## src/rtl/pe_pkg.sv

```systemverilog
// Shared constants and types for the PE sequencer slice.
package pe_pkg;

   localparam int DATA_W    = 16;
   localparam int ACC_IDX_W = 4;

   typedef enum logic [1:0] {
      SEQ_IDLE,
      SEQ_MAC,
      SEQ_DRAIN,
      SEQ_ROUND
   } seq_state_e;

   typedef enum logic [2:0] {
      CONN_S0, CONN_S1, CONN_S2, CONN_S3,
      CONN_S4, CONN_S5, CONN_S6, CONN_S7
   } conn_state_e;

   // A request for zero accumulators still uses one; oversize requests saturate.
   function automatic logic [ACC_IDX_W-1:0] clamp_nacc(input logic [3:0] n,
                                                      input logic [ACC_IDX_W-1:0] max_n);
      logic [ACC_IDX_W-1:0] r;
      if (n == 4'd0)
         r = ACC_IDX_W'(1);
      else if (n > max_n)
         r = max_n;
      else
         r = n;
      return r;
   endfunction

endpackage

```

## src/rtl/pe_seq_res_fifo.sv

```systemverilog
// Synchronous show-ahead result FIFO holding {acc index, rounded data}, with occupancy count.
module pe_seq_res_fifo #(
   parameter int WIDTH = 20,
   parameter int DEPTH = 4
) (
   input  logic                     clk,
   input  logic                     rst_n,
   input  logic                     push_i,
   input  logic [WIDTH-1:0]         push_data_i,
   input  logic                     pop_i,
   output logic [WIDTH-1:0]         head_o,
   output logic                     empty_o,
   output logic [$clog2(DEPTH):0]   count_o
);
   localparam int AW = $clog2(DEPTH);

   logic [WIDTH-1:0] mem_q [DEPTH];
   logic [AW-1:0]    wr_ptr_q, rd_ptr_q;
   logic [AW:0]      count_q;
   logic             do_push, do_pop;

   always_comb begin
      do_pop  = pop_i && (count_q != '0);
      do_push = push_i && ((count_q < (AW+1)'(DEPTH)) || do_pop);
   end

   always_ff @(posedge clk) begin
      if (do_push)
         mem_q[wr_ptr_q] <= push_data_i;
   end

   // Pointers wrap naturally because DEPTH is a power of two.
   always_ff @(posedge clk) begin
      if (!rst_n) begin
         wr_ptr_q <= '0;
         rd_ptr_q <= '0;
         count_q  <= '0;
      end else begin
         if (do_push)
            wr_ptr_q <= wr_ptr_q + 1'b1;
         if (do_pop)
            rd_ptr_q <= rd_ptr_q + 1'b1;
         if (do_push && !do_pop)
            count_q <= count_q + 1'b1;
         else if (do_pop && !do_push)
            count_q <= count_q - 1'b1;
      end
   end

   assign head_o  = mem_q[rd_ptr_q];
   assign empty_o = (count_q == '0);
   assign count_o = count_q;

endmodule

```

## src/rtl/pe_sequencer.sv

```systemverilog
// Command-driven operand streamer and result collector for one PE MAC unit.
// Optional PE_SEQ_PERF_EN adds perf_stall_cnt / perf_cmd_cnt counters.
module pe_sequencer #(
   parameter int DATA_W    = pe_pkg::DATA_W,
   parameter int NUM_ACC   = 8,
   parameter int LEN_W     = 8,
   parameter int RES_DEPTH = 4
) (
   input  logic              clk,
   input  logic              rst_n,
   input  logic              cmd_valid,
   output logic              cmd_ready,
   input  logic [LEN_W-1:0]  cmd_len,
   input  logic [3:0]        cmd_nacc,
   input  logic [2:0]        cmd_conn,
   input  logic              op_valid,
   output logic              op_ready,
   input  logic [DATA_W-1:0] op_a,
   input  logic [DATA_W-1:0] op_b,
   output logic [DATA_W-1:0] pe_data_in_1,
   output logic [DATA_W-1:0] pe_data_in_2,
   output logic [3:0]        pe_add_number,
   output logic              pe_acc_we,
   output logic              pe_acc_clr,
   output logic [3:0]        pe_round_number,
   output logic              pe_rounder_en,
   output logic [2:0]        pe_connection_state,
   input  logic [DATA_W-1:0] pe_data_out,
   output logic              res_valid,
   input  logic              res_ready,
   output logic [DATA_W-1:0] res_data,
   output logic [3:0]        res_idx,
   output logic              busy
`ifdef PE_SEQ_PERF_EN
   ,
   output logic [31:0]       perf_stall_cnt,
   output logic [31:0]       perf_cmd_cnt
`endif
);
   import pe_pkg::*;

   localparam int CNT_W = $clog2(RES_DEPTH) + 1;

   seq_state_e           state_q, state_d;
   logic [LEN_W-1:0]     len_q, len_d, k_q, k_d;
   logic [ACC_IDX_W-1:0] nacc_q, nacc_d, idx_q, idx_d;
   conn_state_e          conn_q, conn_d;
   logic                 drain_q, drain_d;
   logic [ACC_IDX_W:0]   rd_cnt_q, rd_cnt_d;

   // Stage 1 feeds the PE multiplier; stage 2 lines up with its registered product.
   logic [DATA_W-1:0]    in1_q, in2_q;
   logic                 s1_we_q, s1_clr_q, s2_we_q, s2_clr_q;
   logic [ACC_IDX_W-1:0] s1_idx_q, s2_idx_q;
   logic                 cap_q;
   logic [ACC_IDX_W-1:0] cap_idx_q;

   logic                 zero_len, beat, last_beat;
   logic                 rd_pending, credit_ok, rd_issue, round_done;
   logic                 mac_stall, round_stall;
   logic [CNT_W-1:0]     fifo_count;
   logic                 fifo_empty, fifo_pop;
   logic [ACC_IDX_W+DATA_W-1:0] fifo_head;

   always_comb begin
      zero_len    = (len_q == '0);
      beat        = (state_q == SEQ_MAC) && (zero_len || op_valid);
      last_beat   = beat && (idx_q == nacc_q - 1'b1) && (zero_len || (k_q == len_q - 1'b1));
      credit_ok   = (int'(fifo_count) + int'(cap_q)) < RES_DEPTH;
      rd_pending  = (state_q == SEQ_ROUND) && (rd_cnt_q < {1'b0, nacc_q});
      rd_issue    = rd_pending && credit_ok;
      round_done  = (state_q == SEQ_ROUND) && !rd_pending && !cap_q;
      mac_stall   = (state_q == SEQ_MAC) && !op_valid;
      round_stall = rd_pending && !credit_ok;
   end

   always_comb begin
      state_d  = state_q;
      len_d    = len_q;
      nacc_d   = nacc_q;
      conn_d   = conn_q;
      k_d      = k_q;
      idx_d    = idx_q;
      drain_d  = drain_q;
      rd_cnt_d = rd_cnt_q;
      case (state_q)
         SEQ_IDLE: begin
            if (cmd_valid) begin
               state_d = SEQ_MAC;
               len_d   = cmd_len;
               nacc_d  = clamp_nacc(cmd_nacc, ACC_IDX_W'(NUM_ACC));
               conn_d  = conn_state_e'(cmd_conn);
               k_d     = '0;
               idx_d   = '0;
            end
         end
         SEQ_MAC: begin
            if (beat) begin
               if (idx_q == nacc_q - 1'b1) begin
                  idx_d = '0;
                  k_d   = k_q + 1'b1;
               end else begin
                  idx_d = idx_q + 1'b1;
               end
            end
            if (last_beat) begin
               state_d = SEQ_DRAIN;
               drain_d = 1'b0;
            end
         end
         SEQ_DRAIN: begin
            drain_d = 1'b1;
            if (drain_q) begin
               state_d  = SEQ_ROUND;
               rd_cnt_d = '0;
            end
         end
         SEQ_ROUND: begin
            if (rd_issue)
               rd_cnt_d = rd_cnt_q + 1'b1;
            if (round_done)
               state_d = SEQ_IDLE;
         end
         default: state_d = SEQ_IDLE;
      endcase
   end

   always_ff @(posedge clk) begin
      if (!rst_n) begin
         state_q   <= SEQ_IDLE;
         len_q     <= '0;
         nacc_q    <= '0;
         conn_q    <= CONN_S0;
         k_q       <= '0;
         idx_q     <= '0;
         drain_q   <= 1'b0;
         rd_cnt_q  <= '0;
         in1_q     <= '0;
         in2_q     <= '0;
         s1_we_q   <= 1'b0;
         s1_clr_q  <= 1'b0;
         s1_idx_q  <= '0;
         s2_we_q   <= 1'b0;
         s2_clr_q  <= 1'b0;
         s2_idx_q  <= '0;
         cap_q     <= 1'b0;
         cap_idx_q <= '0;
      end else begin
         state_q   <= state_d;
         len_q     <= len_d;
         nacc_q    <= nacc_d;
         conn_q    <= conn_d;
         k_q       <= k_d;
         idx_q     <= idx_d;
         drain_q   <= drain_d;
         rd_cnt_q  <= rd_cnt_d;
         // Zero-length commands still write each accumulator, with a zero product.
         in1_q     <= (beat && !zero_len) ? op_a : '0;
         in2_q     <= (beat && !zero_len) ? op_b : '0;
         s1_we_q   <= beat;
         s1_clr_q  <= beat && (k_q == '0);
         s1_idx_q  <= beat ? idx_q : '0;
         s2_we_q   <= s1_we_q;
         s2_clr_q  <= s1_clr_q;
         s2_idx_q  <= s1_idx_q;
         cap_q     <= rd_issue;
         cap_idx_q <= rd_issue ? rd_cnt_q[ACC_IDX_W-1:0] : '0;
      end
   end

   pe_seq_res_fifo #(
      .WIDTH (ACC_IDX_W + DATA_W),
      .DEPTH (RES_DEPTH)
   ) u_res_fifo (
      .clk         (clk),
      .rst_n       (rst_n),
      .push_i      (cap_q),
      .push_data_i ({cap_idx_q, pe_data_out}),
      .pop_i       (fifo_pop),
      .head_o      (fifo_head),
      .empty_o     (fifo_empty),
      .count_o     (fifo_count)
   );

   assign fifo_pop            = res_valid && res_ready;
   assign res_valid           = !fifo_empty;
   assign res_data            = res_valid ? fifo_head[DATA_W-1:0] : '0;
   assign res_idx             = res_valid ? fifo_head[ACC_IDX_W+DATA_W-1:DATA_W] : '0;
   assign cmd_ready           = (state_q == SEQ_IDLE);
   assign op_ready            = (state_q == SEQ_MAC) && !zero_len;
   assign pe_data_in_1        = in1_q;
   assign pe_data_in_2        = in2_q;
   assign pe_add_number       = s2_idx_q;
   assign pe_acc_we           = s2_we_q;
   assign pe_acc_clr          = s2_clr_q;
   assign pe_rounder_en       = rd_issue;
   assign pe_round_number     = rd_issue ? rd_cnt_q[ACC_IDX_W-1:0] : '0;
   assign pe_connection_state = conn_q;
   assign busy                = (state_q != SEQ_IDLE) || !fifo_empty;

`ifdef PE_SEQ_PERF_EN
   logic [31:0] stall_cnt_q, cmd_cnt_q;

   always_ff @(posedge clk) begin
      if (!rst_n) begin
         stall_cnt_q <= '0;
         cmd_cnt_q   <= '0;
      end else begin
         if (mac_stall || round_stall)
            stall_cnt_q <= stall_cnt_q + 32'd1;
         if (round_done)
            cmd_cnt_q <= cmd_cnt_q + 32'd1;
      end
   end

   assign perf_stall_cnt = stall_cnt_q;
   assign perf_cmd_cnt   = cmd_cnt_q;
`else
   logic unused_perf;
   assign unused_perf = ^{mac_stall, round_stall};
`endif

endmodule

```

## config.mk

```make
export PLATFORM = asap7
export DESIGN_NAME = pe_sequencer
export DESIGN_NICKNAME = d
export VERILOG_FILES = /design/src/rtl/pe_pkg.sv /design/src/rtl/pe_seq_res_fifo.sv /design/src/rtl/pe_sequencer.sv
export SDC_FILE = /design/constraint.sdc
export NUM_CORES = 1
export LEC_CHECK = 0
export BUFFER_PORTS_ARGS = -buffer_cell BUFx4_ASAP7_75t_R
export CAP_MARGIN = 40
export CORE_MARGIN = 3
export CORE_UTILIZATION = 30
export CORNER = WC
export DETAILED_ROUTE_END_ITERATION = 7
export PLACE_DENSITY = 0.55
export SETUP_SLACK_MARGIN = 40.0
export SYNTH_ARGS = -nofsm -noshare
export SYNTH_HDL_FRONTEND = slang
export SYNTH_SLANG_ARGS = --single-unit
```

## constraint.sdc

```tcl
# times in ps, capacitances in fF
create_clock -name clk -period 1060 [get_ports clk]
set_input_delay 265 -clock clk [delete_from_list [all_inputs] [get_ports clk]]
set_output_delay 265 -clock clk [all_outputs]
set_load 3 [all_outputs]
```

==> Word level (Yosys, flattened, before mapping) <==
Memories as Yosys holds them, arrays and structs flattened. A register that Yosys moved wholly into a read port is not among the register bits.
Index checks and enable logic that the tools add are counted.
{ "classes": {"order_cmp": 4, "muxes": 29, "n_addsub": 10, "reduce_logical": 44, "n_eq_ne": 12} }
{ "op_table": {"columns": ["op", "n"], "rows": [
  ["two-way mux 4 bit", 7],
  ["two-way mux 8 bit", 3],
  ["zero test 8 bit", 2],
  ["two-way mux 16 bit", 1],
  ["one-hot mux 8 bit (2 select lines)", 1],
  ["logical AND 1 bit", 15],
  ["!= test 2 bit, second input constant", 7],
  ["two-way mux 2 bit", 6],
  ["two-way mux 5 bit", 2],
  ["one-hot mux 5 bit (2 select lines)", 1],
  ["nonzero test 2 bit", 5],
  ["adder 8 x 1 -> 8 bit, second input constant", 1],
  ["== test 8 bit", 1],
  ["one-hot mux 2 bit (4 select lines)", 1],
  ["one-hot mux 4 bit (2 select lines)", 1],
  ["AND reduction 2 bit", 4],
  ["AND reduction 4 bit", 2],
  ["subtractor 8 x 1 -> 8 bit, second input constant", 1],
  ["zero test 1 bit", 6],
  ["two-way mux 3 bit", 2],
  ["AND reduction 3 bit", 2],
  ["adder 5 x 1 -> 5 bit, second input constant", 1],
  ["< comparator 5 x 4 -> 1 bit", 1],
  ["adder 2 x 1 -> 2 bit, second input constant", 2],
  ["18 further kinds", 24]
]} }
{ "word_totals": {"mem_bits_rw": 80, "n_memories": 1, "word_cells": 121, "out_inout_bits": 70, "regBits": 91, "inputBits": 68} }
{ "mem_list": {"columns": ["memory", "depth", "width", "read_ports", "rd_clocked_by_memory_dff", "write_ports", "line_no", "source"], "rows": [
  ["u_res_fifo.mem_q", 4, 20, 1, 1, 1, "pe_seq_res_fifo.sv:17", "logic [WIDTH-1:0] mem_q [DEPTH];"]
]} }

==> Logic depth before layout (Yosys ltp) <==
Gate-level depths: netlist of the first run.
{ "logic_depth": {"word_depth": 10, "depth_mapped": 9} }

==> Modules after synthesis <==
A second synthesis of the first run with hierarchy kept.
{ "unflattened": {"cells_unflattened": 903, "hier_area_um2": 115.488} }
{ "by_module_without_submodules": {"columns": ["module", "n_inst", "seq_area_each_um2", "area_per_inst_um2", "cells_per_inst"], "rows": [
  ["pe_seq_res_fifo", 1, 25.952, 59.005, 466],
  ["pe_sequencer", 1, 24.494, 56.483, 437]
]} }

==> Least setup slack after synthesis of the first run <==
OpenSTA, ideal clock, no wires.
{ "synth_path": {"path_kind": "reg-to-output", "startpoint": "register rd_cnt_q[0]", "endpoint": "output port pe_round_number[0]", "stages_incl_launch_ff": 9, "slack_ps": 399.9, "arrival_ps": 395.1, "n_path_buf": 1, "path_cell_list": "DFFHQNx1 INVx1 OA222x2 AOI221x1 OA21x2 NAND2x1 INVx1 BUFx3 AND2x2"} }
{ "synth_between": {"elab_chain_len": 4} }
{ "synth_lines": {"columns": ["item", "line_no", "source"], "rows": [
  ["start: declaration", "pe_sequencer.sv:49", "logic [ACC_IDX_W:0] rd_cnt_q, rd_cnt_d;"],
  ["start signal: assignment", "pe_sequencer.sv:156", "rd_cnt_q <= rd_cnt_d;"],
  ["< comparator 5 x 4 -> 1 bit", "pe_sequencer.sv:70", "rd_pending = (state_q == SEQ_ROUND) && (rd_cnt_q < {1'b0, nacc_q});"],
  ["logical AND 1 bit", "pe_sequencer.sv:70", null],
  ["logical AND 1 bit", "pe_sequencer.sv:71", "rd_issue = rd_pending && credit_ok;"],
  ["net pe_rounder_en", "pe_sequencer.sv:26", "output logic pe_rounder_en,"],
  ["two-way mux 4 bit", "pe_sequencer.sv:197", "assign pe_round_number = rd_issue ? rd_cnt_q[ACC_IDX_W-1:0] : '0;"],
  ["end: declaration", "pe_sequencer.sv:25", "output logic [3:0] pe_round_number,"]
]} }
The timed path passes the listed nets, and every way through them passes these cells.

==> impl_metrics.tcl, run 1 <==
set metrics [dict create \
    outcome "finished, final reports clean" \
    final_nets 1039 \
    setup-tns-final_ps 0 \
    utilization_pct 35.8 \
    insertion_delay_ps 126 \
    worst_clock_skew_ps 8.29 \
    viasPerCell 6.28 \
    syn_inst 874 \
    hold-worst-slack_ps 77.2 \
    die_y_um 25.3 \
    critPathMaxFanout 41 \
    final_common_cell "DFFHQNx1" \
    clockBufferDepth 2 \
    routedWlPerCell_um 2.13 \
    crit_path_top_delay_cell "DFFHQNx3" \
    critical_path.top_delay_family "flip-flops" \
    overflow 0 \
    numCtsBuffers 17 \
    slew_violations 0 \
    antenna-diode-count 0 \
    power.density_mw_per_mm2 3440 \
    avgSynthCellArea_um2 0.127 \
    synth_nets 943 \
    critical_path_depth 5 \
    io_pins 138 \
    port_buffers 137 \
    tritoncts "done" \
    drc_errors 0 \
    rsz0062_at_grt "false" \
    core_um2 363 \
    htreeDepth 4 \
    ys_seq_area_share_pct 45.3 \
    reg2reg_to "k_q[3]" \
    cts_setup_buffers 0 \
    mostFrequentLayoutCells "172 x DFFHQNx1, 138 x BUFx4, 124 x INVx1, 77 x NAND2x1, 75 x NOR2x1" \
    cts_resized 0 \
    drtIter0Drc 176 \
    setup_viol 0 \
    hold_viol 0 \
    cap_violations 0 \
    syn_area_um2 111 \
    max_stage_delay_ps 178 \
    cts_hold_buf 0 \
    crit_chain "BUFx5 -> NAND2x1 -> OA211x2 -> OA21x2 -> BUFx4" \
    rr_worst_depth 6 \
    fillers 1774 \
    critPathLaunchType "register" \
    crit_buf_inv 2 \
    dieArea_um2 638 \
    gr-usage-all-layers_pct 4.49 \
    synth.distinct_cells 37 \
    ir_worst_vdd_uv 1100 \
    die_x_um 25.3 \
    ant_nets 0 \
    start_util_pct 30.6 \
    cts_sinks 173 \
    grt_pass1_wl_um 3620 \
    first_global_vias 6545 \
    root_buffer "BUFx4" \
    cp.arrival_ps 590 \
    period_needed_ps 855 \
    ys_ff_latch 173 \
    routed_wl_um 2390 \
    yosysWarnings 1 \
    regToRegStartpoint "state_q[1]" \
    max_slew_margin_pct 16.3 \
    fmax_mhz 1170 \
    place_ws_ps 337 \
    fin_ws_ps 205 \
    place_congestion 0.533 \
    worstHoldStart "rd_cnt_q[2]" \
    crit_required_ps 795 \
    fin_crit_sh_pct 80.7 \
    p_leak_nw 1780 \
    num_vias 7055 \
    rows 70 \
    area_growth_pct 17.1 \
    min_path_type "reg -> reg" \
    cp-end-kind "primary output" \
    grt_max_degree 56 \
    worst_slew_pin_slew_ps 268 \
    firstDrtPassIters 4 \
    endpoint "res_data[0]" \
    ff2ff_setup_slack_ps 508 \
    layout-drive-gt1-share_pct 35.4 \
    hpwl_um 1760 \
    cts.reportedPaths.clkPinSlew_ps 25 \
    worst-setup-path-type "reg -> out" \
]
==> through the flow <==
stage               cells  power (W)  area, um2
floorplan             874   0.000287        111
global placement     1091   0.000323        125
detailed placement   1091   0.000324        125
CTS                  1123   0.000455        130
global route         1123   0.000466        130
finish               1123   0.000449        130
==> routing by layer <==
metal,up-vias,routed length [um],track usage (%)
M5,0,86,1.49
M6,0,0,0
M4,72,371,4.05
M7,-,0,0
M3,296,988,7.75
M2,3685,942,9.00
M1,3002,-,-
==> flip-flops by register name, indices dropped and copies added, names as in the netlist, 2 cells and up, named ones only <==
| register | flops |
|---|---|
| pe_data_in_1 | 16 |
| len_q | 8 |
| u_res_fifo.mem_q | 80 |
| pe_add_number | 4 |
| idx_q | 4 |
| rd_cnt_q | 5 |
| s1_idx_q | 4 |
| pe_connection_state | 3 |
| state_q | 2 |
| u_res_fifo.rd_ptr_q | 2 |
| nacc_q | 4 |
| u_res_fifo.wr_ptr_q | 2 |
| pe_data_in_2 | 16 |
| cap_idx_q | 4 |
| k_q | 8 |
| u_res_fifo.count_o | 3 |
==> worst min path at each step <==
stage,cells past startpoint,end,slack [ps]
2_1_floorplan,1,rd_cnt_q[2],74
3_3_place_gp,1,rd_cnt_q[2],76
3_5_place_dp,1,rd_cnt_q[2],77
4_1_cts,1,rd_cnt_q[2],77
5_1_grt,1,rd_cnt_q[2],80
6_report,1,rd_cnt_q[2],77
==> Yosys cell counts <==
master	instances	area, um2
AND4x2	5	0.583
XNOR2x1	3	0.525
FAx1	1	0.204
XNOR2x2	9	1.44
BUFx5	1	0.117
OR2x2	11	0.962
BUFx3	2	0.175
AO22x1	1	0.131
OAI21x1	7	0.816
BUFx4f	1	0.117
NOR2x1	75	6.56
AO21x2	2	0.204
OA21x2	42	4.29
OA211x2	61	7.12
NAND3x1	2	0.321
AO21x1	73	6.39
BUFx2	63	4.59
OR4x1	2	0.204
AND4x1	5	0.510
AND2x6	1	0.175
AND3x2	2	0.204
AOI221x1	1	0.204
XOR2x1	2	0.350
OR3x1	12	1.05
AND3x1	63	5.51
DFFHQNx1	173	50.4
AOI21x1	11	1.28
OA222x2	1	0.175
XOR2x2	7	1.12
NAND2x1	77	6.74
NOR3x1	1	0.160
AND5x1	1	0.117
AND2x2	27	2.36
INVx1	124	5.42
AO32x1	2	0.233
BUFx6f	2	0.292
OA22x2	1	0.146
==> cells by family after synthesis <==
kind of cell,synth area share [%]
buffers and inverters,9.63
flip-flops,45.3
AND/OR/NAND/NOR,22.9
AO/OA/AOI/OAI,18.9
adder cells (fa/ha/maj),0.183
XOR/XNOR,3.09
==> where the power goes <==
| part | leakage (nW) | total (W) | switching [W] | internal, W |
|---|---|---|---|---|
| registers | 499 | 0.000183 | 0.0000109 | 0.000172 |
| logic | 1170 | 0.000132 | 0.0000567 | 0.0000745 |
| clock network | 108 | 0.000133 | 0.0000594 | 0.0000735 |
==> layout make-up <==
cell class / count / area [um2] / area share (%)
Clock buffer: 23 / 4.56 / 3.50
Clock inverter: 9 / 0.860 / 0.661
Inverter: 124 / 5.42 / 4.17
Multi-Input combinational cell: 508 / 50.1 / 38.5
Sequential cell: 173 / 50.5 / 38.8
Tap cell: 140 / 4.08 / 3.14
Timing Repair Buffer: 146 / 14.7 / 11.3
==> worst reg2reg max path, stage delays in order (launching register included) <==
cell and delay [ps]:
DFFHQNx1 130, AND3x1 143, AO21x2 69, OAI21x1 52, OR3x1 70, XOR2x1 22, AND3x2 43
Note: power is estimated with default switching activity, not from simulation.
==> inputs of run 2 (changes only) <==
- ABC_AREA: unset -> 1
- PLACE_DENSITY: 0.55 -> 0.57
- clock period: 1060 -> 700 ps (I/O delays scaled with it)
==> run 2 against run 1 <==
  * Final area up 3.8%
  * Critical endpoint is now pe_round_number[2]
  * Clock power is 83% higher
  * Final cell count up 2.8%
  * Worst setup slack worse by 140 ps
  * First-iteration DRC count down 26%
  * Synthesized cell count fell by 1.0%
==> impl_metrics.tcl, run 2 <==
set metrics [dict create \
    fin_crit_sh_pct 90.8 \
    ys_seq_area_share_pct 45.6 \
    p_leak_nw 1850 \
    synth.distinct_cells 31 \
    die_x_um 25.2 \
    setup_viol 0 \
    core_um2 362 \
    ir_worst_vdd_uv 1920 \
    crit_buf_inv 2 \
    drtIter0Drc 130 \
    worstHoldStart "s1_idx_q[1]" \
    cts.reportedPaths.clkPinSlew_ps 24 \
    area_growth_pct 22.2 \
    largest_register_ffs 80 \
    worst-setup-path-type "reg -> out" \
    cp-end-kind "primary output" \
    rows 70 \
    cts_hold_buf 0 \
    layout-drive-gt1-share_pct 35.1 \
    insertion_delay_ps 128 \
    rsz0062_at_grt "false" \
    synth_most_common_cell "DFFHQNx1" \
    worst_slew_pin_slew_ps 196 \
    yosysTopAreaCellShare_pct 45.6 \
    io_pins 138 \
    overflow 0 \
    hpwl_um 1820 \
    syn_area_um2 111 \
    max_slew_margin_pct 38.8 \
    clockBufferDepth 2 \
    crit_chain "INVx2 -> NAND2x1 -> MAJx2 -> OAI21x1 -> AND4x2 -> AND2x2 -> BUFx4f" \
    synthTopCellsByArea "DFFHQNx1 46%, AO21x1 10%, OA21x2 6.6%, NAND2x1 5.9%, NOR2x1 5.8%" \
    regToRegStartpoint "len_q[3]" \
    fmax_mhz 1570 \
    largest-register "u_res_fifo.mem_q" \
    dieArea_um2 635 \
    yosysWarnings 1 \
    max_stage_delay_ps 98 \
    final_common_cell "DFFHQNx1" \
    synthTopCellsByCount "173 x DFFHQNx1, 129 x AO21x1, 111 x INVx1" \
    tritoncts "done" \
    critical_path.top_delay_family "simple AND/OR/NAND/NOR gates" \
    gr-usage-all-layers_pct 4.69 \
    startpoint "nacc_q[0]" \
    firstDrtPassIters 2 \
    power.density_mw_per_mm2 6810 \
    grt_pass1_wl_um 3740 \
    avgSynthCellArea_um2 0.128 \
    place_congestion 0.522 \
    root_buffer "BUFx4" \
    num_vias 7306 \
    grt_max_degree 41 \
    numCtsBuffers 17 \
    synth_nets 934 \
    slew_violations 0 \
    setup-tns-final_ps 0 \
    outcome "finished, final reports clean" \
    final_nets 1070 \
    worst_clock_skew_ps 9.33 \
    wl_m2_um 940 \
    hold_viol 0 \
    ant_nets 0 \
    cp.arrival_ps 460 \
    critPathMaxFanout 6 \
    routedWlPerCell_um 2.12 \
    min_path_type "reg -> reg" \
    ys_ff_latch 173 \
    port_buffers 137 \
    p_total_w 0.000920 \
    synth_top_area_cell "DFFHQNx1" \
    ys_async_sr_fraction_pct 0 \
    antenna-diode-count 0 \
    cts_sinks 173 \
    crit_path_top_delay_cell "DFFHQNx1" \
    routed_wl_um 2450 \
    cap_violations 0 \
    dr_wl_m3_um 1110 \
    critPathLaunchType "register" \
    start_util_pct 30.5 \
    htreeDepth 4 \
    die_y_um 25.2 \
    drc_errors 0 \
    syn_inst 865 \
    yosys_most_used_dff "DFFHQNx1" \
    crit_required_ps 525 \
    first_global_vias 6859 \
    m4_length_um 189 \
    viasPerCell 6.33 \
    period_needed_ps 635 \
    mostFrequentLayoutCells "172 x DFFHQNx1, 134 x BUFx4, 129 x AO21x1, 107 x INVx1, 74 x NAND2x1" \
]
run 2: area by class of cell:
cell class / count / area [um2]
clock buffers: 27 / 6.27
clock inverters: 5 / 0.919
fillers: 1754 / 227
inverters: 114 / 5.13
multi-input cells: 531 / 51.6
flip-flops and latches: 173 / 50.5
well taps: 140 / 4.08
repair buffers: 164 / 16.6
run 2: cell families (layout without fill, tap and decap cells):
logic type | Yosys count | after routing | share of synthesized area, %
compound gates | 260 | 260 | 23.2
buf+inv | 161 | 310 | 7.75
xor+xnor | 12 | 12 | 1.74
fa+ha+maj | 2 | 2 | 0.303
simple gates | 257 | 257 | 21.4
flops | 173 | 173 | 45.6
run 2: through the flow:
stage,worst slack (ps),instance area [um2],hold slack (ps),utilization (%),instances
after global routing,42.6,135,68.8,37.3,1154
final,64.7,135,65.9,37.3,1154
after global placement,125,127,72.4,35.0,1109
after detailed placement,122,127,72.6,35.0,1109
after CTS,39.7,134,66.3,37.1,1146
after floorplan,158,111,71.7,-,865
run 2: power breakdown:
group,internal [W],switching (W),total [W]
combinational,0.000177,0.000191,0.000369
sequential,0.000285,0.0000225,0.000308
clock,0.000153,0.0000900,0.000243
run 2: final timing paths:
check / slack, ps / cells after the start / endpoint
min: 66 / 1 / pe_add_number[1]
max: 65 / 7 / pe_round_number[2]
min reg2reg: 66 / 1 / pe_add_number[1]
max reg2reg: 165 / 10 / pe_data_in_2[14]
run 2: routing by layer:
metal	part of all wire, %	vias to the layer above	global-route usage (%)
M6	0	4	0
M5	8.6	6	2.73
M4	7.7	120	2.13
M3	45	285	8.76
M2	38	3851	9.44
M7	0	-	0
M1	-	3040	-
run 2: repair_timing:
action,CTS,global route
setup buffers,5,8
resized for setup,7,11
hold endpoints to repair,0,0
pin swaps,3,7
endpoints found under the setup margin,27,25
==> inputs of run 3 (changes only) <==
- SYNTH_HIERARCHICAL: unset -> 1
- SYNTH_MINIMUM_KEEP_SIZE: unset -> 0
==> run 3 against run 2 <==
  * Final area grew 2.5%
  * Synthesized area is 4.4% higher
  * Final cell count is 2.1% higher
  * Via count increased by 2.5%
  * Non-clock buffer count unchanged
  * Utilization shrank 0.33 points
  * Critical path depth unchanged
  * Largest power group is now registers
==> impl_metrics.tcl, run 3 <==
set metrics [dict create \
    regToRegStartpoint "u_res_fifo/count_o[1]" \
    viasPerCell 6.36 \
    whs_path_depth 1 \
    worst-setup-path-type "reg -> out" \
    ys_seq_area_share_pct 43.7 \
    worst_slew_pin_slew_ps 222 \
    mostFrequentLayoutCells "170 x DFFHQNx1, 134 x BUFx4, 105 x NAND2x1, 98 x INVx1, 92 x AO21x1" \
    yosys_most_used_dff "DFFHQNx1" \
    clockBufferDepth 2 \
    final_common_cell "DFFHQNx1" \
    hpwl_um 1820 \
    root_buffer "BUFx4" \
    fin_crit_sh_pct 91.2 \
    insertion_delay_ps 129 \
    synth.distinct_cells 38 \
    htreeDepth 4 \
    cts.reportedPaths.clkPinSlew_ps 29 \
    yosysWarnings 33 \
    dp.cells 1130 \
    outcome "finished, final reports clean" \
    routedWlPerCell_um 2.17 \
    final_nets 1092 \
    numCtsBuffers 17 \
    dieArea_um2 656 \
    rr_worst_depth 9 \
    grt_pass1_wl_um 3830 \
    period_needed_ps 638 \
    slew_violations 0 \
    cp-end-kind "primary output" \
    drtIter0Drc 132 \
    overflow 0 \
    num_vias 7489 \
    critPathMaxFanout 20 \
    hold_viol 0 \
    synthTopCellsByArea "DFFHQNx1 44%, NAND2x1 8.0%, OA21x2 8.0%, AO21x1 7.0%, NOR2x1 4.4%" \
    die_y_um 25.6 \
    syn_inst 891 \
    ys_ff_latch 173 \
    avgSynthCellArea_um2 0.130 \
    fin_cells 1178 \
    ir_worst_vdd_uv 1810 \
    fmax_mhz 1570 \
    max_slew_margin_pct 30.6 \
    synth_top_area_cell "DFFHQNx1" \
    tritoncts "done" \
    drc_errors 0 \
    ant_nets 0 \
    setup-tns-final_ps 0 \
    pwr-share-clk_pct 26.8 \
    worstHoldStart "s1_idx_q[3]" \
    sw_frac_of_total_pct 32.8 \
    start_util_pct 30.8 \
    routed_wl_um 2560 \
    power.density_mw_per_mm2 5360 \
    pwr-share-comb_pct 32.8 \
    cp.arrival_ps 463 \
    synth_nets 960 \
    pwr-share-seq_pct 40.4 \
    p_leak_nw 2000 \
    gr-usage-all-layers_pct 4.65 \
    critPathLaunchType "register" \
    core_um2 375 \
    ys_async_sr_fraction_pct 0 \
    layout-drive-gt1-share_pct 38.1 \
    power_switching_w 0.000243 \
    yosysTopAreaCellShare_pct 43.7 \
    place_congestion 0.543 \
    port_buffers 137 \
    setup_viol 0 \
    rsz0062_at_grt "false" \
    area_growth_pct 20.0 \
    rows 71 \
    cts_sinks 173 \
    first_global_vias 6897 \
    largest_register_ffs 80 \
    synthTopCellsByCount "173 x DFFHQNx1, 106 x NAND2x1, 104 x INVx1" \
    io_pins 138 \
    antenna-diode-count 0 \
    syn_area_um2 115 \
    largest-register "u_res_fifo/mem_q" \
    synth_most_common_cell "DFFHQNx1" \
    reg2reg_to "u_res_fifo/mem_q[0][2]" \
    crit_required_ps 525 \
    worst_clock_skew_ps 9.82 \
    min_path_type "reg -> reg" \
    grt_max_degree 41 \
    holdPathEnd "pe_add_number[3]" \
    p_int_w 0.000496 \
    die_x_um 25.6 \
    ff2ff_setup_slack_ps 160 \
    firstDrtPassIters 4 \
    cap_violations 0 \
]
==> run 3: timing repair <==
action | CTS | global route
setup buffers | 6 | 8
hold buffers | 0 | 0
pin swaps | 1 | 6
gates cloned | 0 | 2
endpoints found under the hold margin | 0 | 0
gates resized for setup | 14 | 17
setup endpoints to repair | 27 | 25
==> run 3: layout make-up <==
| cell class | count | area [um2] |
|---|---|---|
| Clock buffer | 18 | 3.57 |
| Clock inverter | 14 | 3.50 |
| Fill cell | 1710 | 236 |
| Inverter | 108 | 5.00 |
| Multi-Input combinational cell | 558 | 55.2 |
| Sequential cell | 173 | 50.5 |
| Tap cell | 142 | 4.14 |
| Timing Repair Buffer | 164 | 16.5 |
| Timing Repair inverter | 1 | 0.0875 |
==> run 3: worst max-delay path by stage <==
| stage | from | endpoint |
|---|---|---|
| 6_report | register | res_idx[3] |
| 5_1_grt | rd_cnt_q[0] | pe_round_number[3] |
| 4_1_cts | rd_cnt_q[0] | pe_round_number[1] |
| 3_5_place_dp | rd_cnt_q[0] | pe_round_number[1] |
| 3_3_place_gp | rd_cnt_q[0] | pe_round_number[1] |
| 2_1_floorplan | rd_cnt_q[0] | pe_round_number[0] |
==> run 3: worst max-delay path, stage by stage, from the launching register on <==
cell      delay [ps]
DFFHQNx2          98
BUFx6f            40
BUFx12f           34
AO21x1            33
AO21x1            35
NAND2x1           19
AND2x2            32
BUFx4             39
==> run 3: logic make-up (layout without fill, tap and decap cells) <==
family                   Yosys count  count (layout)  synth area share (%)
AO/OA/AOI/OAI                    246             246                  21.2
XOR/XNOR                          18              18                  2.51
adder cells (fa/ha/maj)            2               2                 0.290
buffers and inverters            160             305                  8.66
flip-flops                       173             173                  43.7
AND/OR/NAND/NOR                  292             292                  23.7
==> run 3: layer usage <==
| layer | GRT usage, % | up-vias | part of all wire (%) | wire length [um] |
|---|---|---|---|---|
| M1 | - | 3122 | - | - |
| M2 | 9.80 | 3997 | 40 | 1030 |
| M3 | 8.21 | 270 | 43 | 1100 |
| M4 | 2.59 | 100 | 9.6 | 245 |
| M5 | 2.37 | 0 | 7.0 | 179 |
| M6 | 0 | 0 | 0 | 0 |
| M7 | 0 | - | 0 | 0 |
==> run 3: power groups by stage <==
stage / logic, W / clock network (W) / registers [W]
global route: 0.000257 / 0.000211 / 0.000301
global placement: 0.000240 / 0 / 0.000310
CTS: 0.000243 / 0.000203 / 0.000301
detailed placement: 0.000240 / 0 / 0.000310
floorplan: 0.000202 / 0 / 0.000304
finish: 0.000243 / 0.000199 / 0.000300
==> run 3: metrics by stage <==
stage | hold slack [ps] | util, % | setup slack [ps] | total power (W) | area, um2
2_1_floorplan | 71.7 | - | 150 | 0.000506 | 115
3_3_place_gp | 72.3 | 34.5 | 112 | 0.000550 | 129
3_5_place_dp | 72.8 | 34.5 | 108 | 0.000550 | 129
4_1_cts | 69.6 | 36.6 | 39.7 | 0.000747 | 137
5_1_grt | 69.1 | 37.0 | 38.0 | 0.000770 | 139
6_report | 67.9 | 37.0 | 61.7 | 0.000742 | 139
